==> config.mk <==
export PLATFORM = asap7
export DESIGN_NAME = conv_window_gen
export DESIGN_NICKNAME = d
export VERILOG_FILES = /design/src/rtl/conv_window_gen.sv
export SDC_FILE = /design/constraint.sdc
export NUM_CORES = 1
export LEC_CHECK = 0
export ABC_AREA = 1
export BUFFER_PORTS_ARGS = -buffer_cell BUFx4_ASAP7_75t_R
export CORE_MARGIN = 2
export CORE_UTILIZATION = 34
export CORNER = BC
export CTS_CLUSTER_SIZE = 16
export DETAILED_ROUTE_END_ITERATION = 7
export HOLD_SLACK_MARGIN = 8.0
export PLACE_DENSITY_LB_ADDON = 0.05
export SLEW_MARGIN = 10
export SYNTH_ARGS = -nofsm -noshare
export SYNTH_HDL_FRONTEND = slang
export SYNTH_SLANG_ARGS = --single-unit
==> constraint.sdc <==
# times in ps, capacitances in fF
create_clock -name clk -period 1480 [get_ports clk]
set_clock_uncertainty 5 [all_clocks]
set_input_delay 148 -clock clk [delete_from_list [all_inputs] [get_ports clk]]
set_output_delay 148 -clock clk [all_outputs]
set_load 5 [all_outputs]
==> src/rtl/conv_window_gen.sv <==
// conv_window_gen: converts a raster-order pixel stream into 5x5 windows
// for the convolution PE. Four line buffers hold the previous four rows;
// a 5x5 shift-register window receives one new column per accepted pixel.
// Windows whose top-left corner fits entirely inside one frame are emitted
// through a 1-deep valid/ready output stage.
module conv_window_gen #(
    parameter int IMG_W  = 32,
    parameter int IMG_H  = 32,
    parameter int DATA_W = 8
) (
    input  logic                  clk,
    input  logic                  rst,
    input  logic                  clear,
    input  logic [DATA_W-1:0]     pix_data,
    input  logic                  pix_valid,
    output logic                  pix_ready,
    output logic [25*DATA_W-1:0]  win_data,
    output logic                  win_valid,
    input  logic                  win_ready,
    output logic [7:0]            win_row,
    output logic [7:0]            win_col,
    output logic                  win_last
);

    localparam int         COL_AW  = (IMG_W > 1) ? $clog2(IMG_W) : 1;
    localparam logic [7:0] COL_MAX = 8'(IMG_W - 1);
    localparam logic [7:0] ROW_MAX = 8'(IMG_H - 1);

    // Position of the pixel that will be accepted next
    logic [7:0] col_q, col_d;
    logic [7:0] row_q, row_d;

    // Line buffers, lb0 holds the oldest row
    logic [DATA_W-1:0] lb0 [IMG_W];
    logic [DATA_W-1:0] lb1 [IMG_W];
    logic [DATA_W-1:0] lb2 [IMG_W];
    logic [DATA_W-1:0] lb3 [IMG_W];

    // Window register, element k = row*5 + col
    logic [DATA_W-1:0] win_q [25];
    logic [DATA_W-1:0] win_d [25];

    // Output stage
    logic       valid_q, valid_d;
    logic       last_q,  last_d;
    logic [7:0] wrow_q,  wrow_d;
    logic [7:0] wcol_q,  wcol_d;

    logic              accept;
    logic              emit;
    logic [COL_AW-1:0] lb_idx;
    logic [DATA_W-1:0] new_col [5];

    // A held window blocks intake; a consumed one frees the stage in the
    // same cycle, so continuous ready never inserts a bubble.
    assign pix_ready = !rst && !clear && (!valid_q || win_ready);
    assign accept    = pix_valid && pix_ready;
    assign emit      = accept && (row_q >= 8'd4) && (col_q >= 8'd4);
    assign lb_idx    = col_q[COL_AW-1:0];

    // New right-hand column of the window, top (oldest row) to bottom
    assign new_col[0] = lb0[lb_idx];
    assign new_col[1] = lb1[lb_idx];
    assign new_col[2] = lb2[lb_idx];
    assign new_col[3] = lb3[lb_idx];
    assign new_col[4] = pix_data;

    // Line buffer column shift on every accepted pixel
    // NOTE: the line buffers are plain storage with no reset; stale contents
    // only feed windows that are never emitted, and leaving reset off lets
    // them map onto RAM.
    always_ff @(posedge clk) begin
        if (accept) begin
            // NOTE: non-blocking assignments make every stage read the old
            // value, so the four writes form a proper shift chain.
            lb0[lb_idx] <= lb1[lb_idx];
            lb1[lb_idx] <= lb2[lb_idx];
            lb2[lb_idx] <= lb3[lb_idx];
            lb3[lb_idx] <= pix_data;
        end
    end

    // Next-state logic for counters, window register and output stage
    always_comb begin
        // NOTE: every variable gets its hold value first so no path through
        // this block leaves one unassigned, which would infer a latch.
        col_d   = col_q;
        row_d   = row_q;
        win_d   = win_q;
        valid_d = valid_q;
        last_d  = last_q;
        wrow_d  = wrow_q;
        wcol_d  = wcol_q;

        if (accept) begin
            if (col_q == COL_MAX) begin
                col_d = 8'd0;
                row_d = (row_q == ROW_MAX) ? 8'd0 : row_q + 8'd1;
            end else begin
                col_d = col_q + 8'd1;
            end
            for (int i = 0; i < 5; i++) begin
                for (int j = 0; j < 4; j++) begin
                    win_d[i*5+j] = win_q[i*5+j+1];
                end
                win_d[i*5+4] = new_col[i];
            end
        end

        if (emit) begin
            valid_d = 1'b1;
            wrow_d  = row_q - 8'd4;
            wcol_d  = col_q - 8'd4;
            last_d  = (row_q == ROW_MAX) && (col_q == COL_MAX);
        end else if (win_ready) begin
            valid_d = 1'b0;
            last_d  = 1'b0;
        end

        // Frame restart drops any pending window and rewinds the counters
        if (clear) begin
            col_d   = 8'd0;
            row_d   = 8'd0;
            valid_d = 1'b0;
            last_d  = 1'b0;
            wrow_d  = 8'd0;
            wcol_d  = 8'd0;
            for (int k = 0; k < 25; k++) begin
                win_d[k] = '0;
            end
        end
    end

    // State registers
    always_ff @(posedge clk or posedge rst) begin
        if (rst) begin
            col_q   <= 8'd0;
            row_q   <= 8'd0;
            valid_q <= 1'b0;
            last_q  <= 1'b0;
            wrow_q  <= 8'd0;
            wcol_q  <= 8'd0;
            for (int k = 0; k < 25; k++) begin
                win_q[k] <= '0;
            end
        end else begin
            col_q   <= col_d;
            row_q   <= row_d;
            valid_q <= valid_d;
            last_q  <= last_d;
            wrow_q  <= wrow_d;
            wcol_q  <= wcol_d;
            win_q   <= win_d;
        end
    end

    // Flatten the window onto the PE input bus, element k on slice k
    for (genvar k = 0; k < 25; k++) begin : g_flat
        assign win_data[DATA_W*k +: DATA_W] = win_q[k];
    end

    assign win_valid = valid_q;
    assign win_last  = last_q;
    assign win_row   = wrow_q;
    assign win_col   = wcol_q;

endmodule

==> results of run 1 <==
area by class of cell:
type | count | area, um2
Clock buffer | 112 | 40.85
Clock inverter | 6 | 1.516
Fill cell | 14040 | 1886
Inverter | 407 | 18.53
Multi-Input combinational cell | 5243 | 520.2
Sequential cell | 1258 | 387.3
Tap cell | 602 | 17.55
Tie cell | 234 | 10.24
Timing Repair Buffer | 388 | 39.47
logic make-up after synthesis:
group / count (synthesis)
AO/OA/AOI/OAI: 2857
other: 1
AND/OR/NAND/NOR: 2382
flip-flops: 1258
buffers and inverters: 1200
XOR/XNOR: 4
Yosys cell counts, types with 8 or more instances:
cell type	n
INVx1	402
DFFHQNx1	1024
AND2x2	15
BUFx2	388
AND3x1	172
AO21x1	952
NAND2x1	1234
BUFx5	10
BUFx3	194
AOI22x1	32
AOI21x1	284
AND4x1	32
NOR3x1	9
OAI22x1	40
OAI21x1	1540
BUFx4f	44
BUFx6f	145
BUFx4	8
NOR2x1	894
NAND3x1	8
DFFASRHQNx1	234
per-layer routing:
layer  track usage  vias up  wire length (um)  share of wire
M1               -    24730                 -              -
M2          0.2757    42170             14020           0.44
M3          0.2206     3248             15430           0.48
M4         0.01749      258              2039          0.064
M5         0.01114        0               382          0.012
M6               0        0                 0              0
M7               0        -                 0              0
through the flow:
step	total power (W)	cell area (um2)	util	worst slack, ps	hold slack, ps
finish	0.003010	1036	0.3544	776.0	30.50
global route	0.003083	1036	0.3544	774.5	31.13
CTS	0.003024	1034	0.3540	838.0	30.81
detailed placement	0.001697	992.0	0.3395	744.8	30.48
global placement	0.001697	992.0	0.3395	750.4	30.17
floorplan	0.001646	1009	-	509.3	29.44
layout by cell type, fill, tap and decap left out, types with 3 or more instances in the layout:
cell	Yosys	routed
INVx2	1	3
INVx8	0	4
DFFHQNx1	1024	1024
DFFASRHQNx1	234	234
BUFx3	194	132
AOI21x1	284	284
BUFx6f	145	21
INVx1	402	398
BUFx2	388	22
OR4x1	5	5
BUFx4	8	231
AND3x1	172	172
OAI21x1	1540	1540
NAND3x1	8	8
NAND2x1	1234	1232
NOR3x1	9	9
AO22x1	5	5
AND4x2	0	31
BUFx16f	0	5
TIEHIx1	1	234
AO21x1	952	952
AND2x2	15	15
BUFx24	0	89
NOR2x2	7	14
XOR2x2	4	4
NOR2x1	894	887
AOI22x1	32	32
NAND2x2	5	7
OAI22x1	40	40
sequential cells by signal, indices dropped and copies added, names as in the netlist:
name / cells
win_valid: 1
col_q: 8
win_col: 8
row_q: 8
lb1: 256
lb3: 256
lb0: 256
lb2: 256
win_row: 8
win_last: 1
win_data: 200
power breakdown:
group / total, W / switching (W) / internal [W] / leakage (nW)
clock: 0.00135 / 0.000515 / 0.000835 / 43.0
combinational: 0.000413 / 0.000295 / 0.000118 / 485
sequential: 0.00125 / 0.0000215 / 0.00123 / 152
worst max-delay path: stages, from the launching register on:
cell         delay (ps)
DFFASRHQNx1          51
BUFx6f               30
INVx11               29
BUFx16f              34
NAND2x1              16
BUFx3                51
NOR2x2               99
BUFx6f               55
BUFx3                70
AO21x1               38
NAND2x1              10
worst paths after layout:
check                           startpoint            end  slack (ps)  depth (start not counted)
min in group asynchronous              rst   win_data[12]          72                          2
worst min register to register   lb3[3][2]      lb3[3][2]          30                          1
worst min-delay path             lb3[3][2]      lb3[3][2]          30                          1
worst max-delay path              col_q[1]      lb1[2][2]         776                         10
worst max register to register    col_q[1]      lb1[2][2]         776                         10
max in group asynchronous              rst  win_data[146]        1182                          4
==> flow_summary.json, run 1 <==
{
  "nNetsFinal": 7633,
  "ys_seq_area_frac": 0.3877,
  "synthesis.area_um2": 999.1,
  "postRouteAntennaNets": 0,
  "area_delta_synth_final_pct": 3.657,
  "synth_comb_area_leader": "compound AO/OA/AOI/OAI gates",
  "vdd_drop_max_mv": 1.562,
  "dieArea_mm2": 0.003388,
  "htreeDepth": 3,
  "clkLatencyLatePin_ps": 91,
  "overflow": 0,
  "fin_cells": 8250,
  "cts_tree": "built",
  "ys_async_sr_fraction": 0.1860,
  "synth-adder-area-share": 0,
  "dr.pass1.iters": 5,
  "clkTransAtPathRegs_ps": 12,
  "dieHeight_um": 58.21,
  "routedWlPerCell_um": 3.863,
  "yosys.area.top_type": "DFFHQNx1",
  "final-hold-violation-count": 0,
  "drv_slew": 0,
  "cap_violations": 0,
  "cts_resized": 0,
  "cp-end-kind": "flip-flop",
  "cp-start-kind": "flip-flop",
  "synth_area_per_cell_um2": 0.1297,
  "core_area_mm2": 0.002922,
  "min_path_type": "reg -> reg",
  "cts_root_buf": "BUFx16f",
  "cts_made_buffers": 88,
  "fin_crit_ps": 704.0,
  "synth_ff_type": "DFFHQNx1",
  "initialDrtViolationCount": 938,
  "path_max_fanout": 77,
  "finalSetupTns_ps": 0,
  "die_x_um": 58.21,
  "gp_congestion": 0.5466,
  "yosys.area.top_type_share": 0.2989,
  "wirelength_um": 31870,
  "yosysWarningCount": 1,
  "status": "complete, no violations",
  "fp-row-count": 200,
  "hpwlAfterDp_um": 17510,
  "via_per_inst": 8.535,
  "p_per_area_mw_per_mm2": 2906,
  "tightest_slew_ps": 277.8,
  "port_buffers": 231,
  "diodes": 0,
  "synth-xor-area-share": 0.0006421,
  "synthCells": 7702,
  "num_vias": 70410,
  "synth_compound_area_frac": 0.3080,
  "finalSetupViolCount": 0,
  "postCtsSetupBuffers": 0,
  "drive_gt1_frac": 0.07714,
  "crit_type": "reg -> reg",
  "cp.arrival_ps": 774,
  "slew_headroom": 0.1318,
  "synth-simple-area-share": 0.2111,
  "grt_pass1_vias": 60160,
  "holdBufCountCts": 0,
  "clock_path_buffers": 3,
  "fmax_mhz": 1420,
  "rsz0062_at_grt": "no",
  "grt_first_pass_wirelength_um": 43890,
  "grt_max_degree": 131,
  "start_util": 0.3419,
  "fin_crit_sh": 0.4757,
  "leakagePower_nw": 680.8,
  "cts_num_sinks": 1258,
  "ys_types": 36,
  "grt_use_total": 0.1084,
  "dp.cells": 8128,
  "io_pins": 232,
  "ys_seq_elements": 1258,
  "synth_area_leaders": "DFFHQNx1 (30%), OAI21x1 (18%), NAND2x1 (11%)",
  "required_ps": 1550,
  "drc": 0
}
No activity file was read; power rests on OpenSTA's default activity.
==> run 2, diff against run 1 <==
--- a/config.mk
+++ b/config.mk
@@ -5,7 +5,7 @@
 export SDC_FILE = /design/constraint.sdc
 export NUM_CORES = 1
 export LEC_CHECK = 0
-export ABC_AREA = 1
+export ABC_AREA = 0
 export BUFFER_PORTS_ARGS = -buffer_cell BUFx4_ASAP7_75t_R
 export CORE_MARGIN = 2
 export CORE_UTILIZATION = 34
==> constraint.sdc (replaced) <==
# times in ps, capacitances in fF
create_clock -name clk -period 686 [get_ports clk]
set_clock_uncertainty 5 [all_clocks]
set_input_delay 68.6 -clock clk [delete_from_list [all_inputs] [get_ports clk]]
set_output_delay 68.6 -clock clk [all_outputs]
set_load 5 [all_outputs]
==> flow_summary.json, run 2 <==
{
  "status": "complete, no violations",
  "cp-end-kind": "flip-flop",
  "yosysWarningCount": 1,
  "grt_pass1_vias": 51970,
  "finalSetupViolCount": 0,
  "p_seq_frac": 0.426,
  "die_x_um": 57.17,
  "drc": 0,
  "overflow": 0,
  "required_ps": 756,
  "grt_use_m4": 0.01757,
  "via_per_inst": 8.473,
  "leakagePower_nw": 652.8,
  "fmax_mhz": 1969,
  "cp-start-kind": "flip-flop",
  "synth_area_per_cell_um2": 0.1476,
  "fin_crit_ps": 507.9,
  "synthCells": 6514,
  "yosys.area.top_type_share": 0.3106,
  "grt_use_total": 0.09889,
  "dieArea_mm2": 0.003269,
  "cp.arrival_ps": 577,
  "initialDrtViolationCount": 1079,
  "final-hold-violation-count": 0,
  "start_util": 0.3422,
  "p_per_area_mw_per_mm2": 6456,
  "top_usage_layer": "M2",
  "clkTransAtPathRegs_ps": 12,
  "core_area_mm2": 0.002809,
  "finalSetupTns_ps": 0,
  "cts_made_buffers": 88,
  "hpwlAfterDp_um": 16940,
  "routedWlPerCell_um": 3.924,
  "synth_ff_type": "DFFHQNx1",
  "power_w": 0.006567,
  "endpoint": "lb2[31][4]",
  "startpoint": "col_q[1]",
  "reg2reg_to": "lb2[31][4]",
  "crit_type": "reg -> reg",
  "synth_area_leaders": "DFFHQNx1 (31%), AO31x2 (19%), DFFASRHQNx1 (9.2%)",
  "p_switching_w": 0.001778,
  "fp-row-count": 196,
  "synthesis.area_um2": 961.3,
  "path_max_fanout": 80,
  "cts_num_sinks": 1258,
  "clockPowerShare": 0.433,
  "drv_slew": 0,
  "grt_max_degree": 154,
  "fin_crit_sh": 0.7403,
  "grt_use_m2": 0.2481,
  "gp_congestion": 0.5498,
  "ys_seq_area_frac": 0.4029,
  "grt_first_pass_wirelength_um": 38450,
  "postRouteAntennaNets": 0,
  "ys_async_sr_fraction": 0.1860,
  "diodes": 0,
  "port_buffers": 231,
  "slew_headroom": 0.1653,
  "num_vias": 60720,
  "htreeDepth": 3,
  "ff2ff_setup_slack_ps": 178,
  "rsz0062_at_grt": "no",
  "yosys.area.top_type": "DFFHQNx1",
  "io_pins": 232,
  "min_path_type": "reg -> reg",
  "dr.pass1.iters": 4,
  "internal_power_w": 0.004788,
  "holdBufCountCts": 16,
  "clkLatencyLatePin_ps": 86,
  "r2r_start": "col_q[1]",
  "clock_path_buffers": 3,
  "cts_resized": 0,
  "sw_frac_of_total": 0.2708,
  "final_common_cell": "DFFHQNx1",
  "nNetsFinal": 6552,
  "dieHeight_um": 57.17,
  "drive_gt1_frac": 0.3613,
  "ys_seq_elements": 1258,
  "postCtsSetupBuffers": 0,
  "cts_tree": "built",
  "vdd_drop_max_mv": 3.153,
  "grt.m3_usage": 0.2019,
  "power_frac_comb": 0.141,
  "yosysMostFrequentCell": "DFFHQNx1",
  "cap_violations": 0,
  "cts_root_buf": "BUFx16f",
  "wirelength_um": 28120,
  "yosys-top-cells-count": "DFFHQNx1 (1024), NOR2x1 (865), AO31x2 (792)",
  "area_delta_synth_final_pct": 5.821,
  "layout_common_cells": "DFFHQNx1 (1024), NOR2x1 (864), AO31x2 (792)",
  "ys_types": 36,
  "tightest_slew_ps": 267.1,
  "r2r_cells": 8
}
==> run 2: worst min path at each step <==
stage	endpoint	startpoint	cells past startpoint
after floorplan	lb3[22][0]	lb3[22][0]	1
after global placement	lb3[22][4]	lb3[22][4]	1
after detailed placement	lb3[22][3]	lb3[22][3]	1
after CTS	lb3[28][0]	pix_data[0]	3
after global routing	lb3[22][1]	pix_data[1]	3
final	win_data[191]	win_data[199]	1
==> run 2: per-stage QoR <==
step	util	setup slack, ps	instances	hold WS [ps]	instance area, um2
after detailed placement	0.3464	234.1	7019	30.05	973.1
final	0.3621	178.1	7166	24.91	1017
after floorplan	-	146.0	6747	29.09	971.5
after global routing	0.3621	173.8	7166	21.47	1017
after CTS	0.3617	230.6	7162	8.907	1016
after global placement	0.3464	222.8	7019	29.78	973.1
==> run 2: layer usage <==
metal	wire length, um	vias up
M2	12660	36300
M4	1432	278
M3	13610	2289
M1	-	21850
M7	0	-
M6	0	0
M5	422	0
==> run 2: cell type report <==
type	instances	area, um2
clock inverters	7	1.545
flip-flops and latches	1258	387.3
multi-input cells	3946	491.5
well taps	590	17.20
repair buffers	412	42.85
fillers	12750	1792
clock buffers	120	40.17
tie cells	234	10.24
inverters	599	26.39
==> run 2: worst max-delay path, cell delays in order, from the launching register on <==
cell and delay, ps:
DFFASRHQNx1 46, BUFx6f 22, INVx6 94, BUFx6f 45
OAI21x1 10, AO221x1 23, OR4x1 85, BUFx3 52
AO31x2 22
==> run 2: kinds of logic (layout without fill, tap and decap cells) <==
family | Yosys count | count (layout) | synth area share
AO/OA/AOI/OAI | 2006 | 2006 | 0.3325
AND/OR/NAND/NOR | 1932 | 1932 | 0.1770
buffers and inverters | 1309 | 1138 | 0.08623
XOR/XNOR | 8 | 8 | 0.001350
flip-flops | 1258 | 1258 | 0.4029
other | 1 | 234 | 0.00004550
==> run 2: power groups by stage <==
stage,Sequential (W),Combinational (W),Clock (W)
after global placement,0.00288,0.000928,0
final,0.00279,0.000927,0.00285
after CTS,0.00280,0.000933,0.00289
after floorplan,0.00286,0.000848,0
after global routing,0.00280,0.000968,0.00297
after detailed placement,0.00288,0.000929,0
==> run 3, diff against run 2 <==
==> constraint.sdc (replaced) <==
# times in ps, capacitances in fF
create_clock -name clk -period 490 [get_ports clk]
set_clock_uncertainty 5 [all_clocks]
set_input_delay 49 -clock clk [delete_from_list [all_inputs] [get_ports clk]]
set_output_delay 49 -clock clk [all_outputs]
set_load 5 [all_outputs]
==> flow_summary.json, run 3 (synthesis results as in run 2) <==
{
  "status": "complete, no violations",
  "cp_slowest_cell": "DFFASRHQNx1",
  "grt_use_total": 0.09787,
  "dieArea_mm2": 0.003269,
  "drv_slew": 0,
  "min_path_type": "reg -> reg",
  "fin_crit_sh": 0.8312,
  "path_cells": "BUFx6f -> BUFx6f -> OR2x2 -> OAI21x1 -> AO222x2 -> OA211x2 -> BUFx6f -> AO31x2",
  "dr.pass1.iters": 4,
  "cp-end-kind": "flip-flop",
  "vdd_drop_max_mv": 4.231,
  "core_area_mm2": 0.002809,
  "finalSetupViolCount": 0,
  "io_pins": 232,
  "htreeDepth": 3,
  "routedWlPerCell_um": 3.816,
  "cap_violations": 0,
  "crit_type": "reg -> reg",
  "drc": 0,
  "p_per_area_mw_per_mm2": 8978,
  "layout_common_cells": "DFFHQNx1 (1024), NOR2x1 (864), AO31x2 (792)",
  "overflow": 0,
  "dieHeight_um": 57.17,
  "crit_path_max_incr_delay_ps": 63,
  "wirelength_um": 27860,
  "initialDrtViolationCount": 1080,
  "fmax_mhz": 2455,
  "final_common_cell": "DFFHQNx1",
  "postRouteAntennaNets": 0,
  "leakagePower_nw": 668.6,
  "cts_root_buf": "BUFx16f",
  "required_ps": 558,
  "rsz0062_at_grt": "no",
  "fin_crit_ps": 407.3,
  "num_vias": 61280,
  "cp.arrival_ps": 475,
  "clkTransAtPathRegs_ps": 12,
  "clock_path_buffers": 3,
  "hold_slack_ps": 24.81,
  "cts_tree": "built",
  "tightest_slew_ps": 261.2,
  "nNetsFinal": 6686,
  "via_per_inst": 8.395,
  "fin_util": 0.3668,
  "design_area_mm2": 0.001030,
  "port_buffers": 231,
  "area_delta_synth_final_pct": 7.174,
  "cts_made_buffers": 88,
  "die_x_um": 57.17,
  "drive_gt1_frac": 0.3741,
  "grt_max_degree": 154,
  "hpwlAfterDp_um": 17420,
  "gp_congestion": 0.5539,
  "grt_pass1_vias": 51860,
  "final-hold-violation-count": 0,
  "start_util": 0.3422,
  "fp-row-count": 196,
  "dpl_cell_area_um2": 985.1,
  "finalSetupTns_ps": 0,
  "clkLatencyLatePin_ps": 86,
  "crit_top_cell": "BUFx6f",
  "grt_first_pass_wirelength_um": 38150,
  "path_max_fanout": 82,
  "power_w": 0.009249,
  "cp-start-kind": "flip-flop",
  "cts_num_sinks": 1258,
  "postCtsSetupBuffers": 0,
  "diodes": 0,
  "slew_headroom": 0.1836
}
run 3: report_power, final:
group	internal (W)	total, W	switching [W]
clock	0.00246	0.00397	0.00151
sequential	0.00379	0.00391	0.000121
combinational	0.000512	0.00136	0.000851
run 3: critical path, delay by kind of cell (launching register included):
family                 cells  cell delay (ps)
AO/OA/AOI/OAI              4              109
buffers and inverters      3               89
flip-flops                 1               63
AND/OR/NAND/NOR            1               39
run 3: what timing repair did:
item                                   4_1_cts  5_1_grt
endpoints found under the hold margin      313        0
resized for setup                            0        0
hold buffers                                41        0
run 3: layer usage:
layer	part of all wire	up-vias	GRT usage	wire length [um]
M5	0.015	0	0.01089	419
M1	-	22120	-	-
M3	0.48	2388	0.1958	13240
M4	0.060	308	0.02089	1661
M2	0.45	36470	0.2473	12530
M6	0	0	0	0
M7	0	-	0	0
run 3: cell type report:
type / count / area, um2
tap: 590 / 17.20
clock inverter: 4 / 0.7727
inverter: 599 / 26.39
clock buffer: 123 / 40.72
timing repair buffer: 546 / 56.07
sequential: 1258 / 387.3
fill: 12620 / 1779
tie: 234 / 10.24
multi-input combinational: 3946 / 491.5
run 3: through the flow:
step | instances | worst slack [ps]
6_report | 7300 | 82.72
5_1_grt | 7300 | 72.78
4_1_cts | 7298 | 112.8
3_5_place_dp | 7130 | 115.8
3_3_place_gp | 7130 | 109.2
2_1_floorplan | 6747 | 64.20
run 3: final timing paths:
path,from,endpoint,slack (ps),cells past startpoint
setup / recovery,col_q[1],lb2[19][6],83,8
hold / removal,win_data[199],win_data[191],25,1
setup reg to reg,col_q[1],lb2[19][6],83,8
hold reg to reg,win_data[199],win_data[191],25,1
max in group asynchronous,rst,win_data[36],297,7
min in group asynchronous,rst,win_col[5],30,6
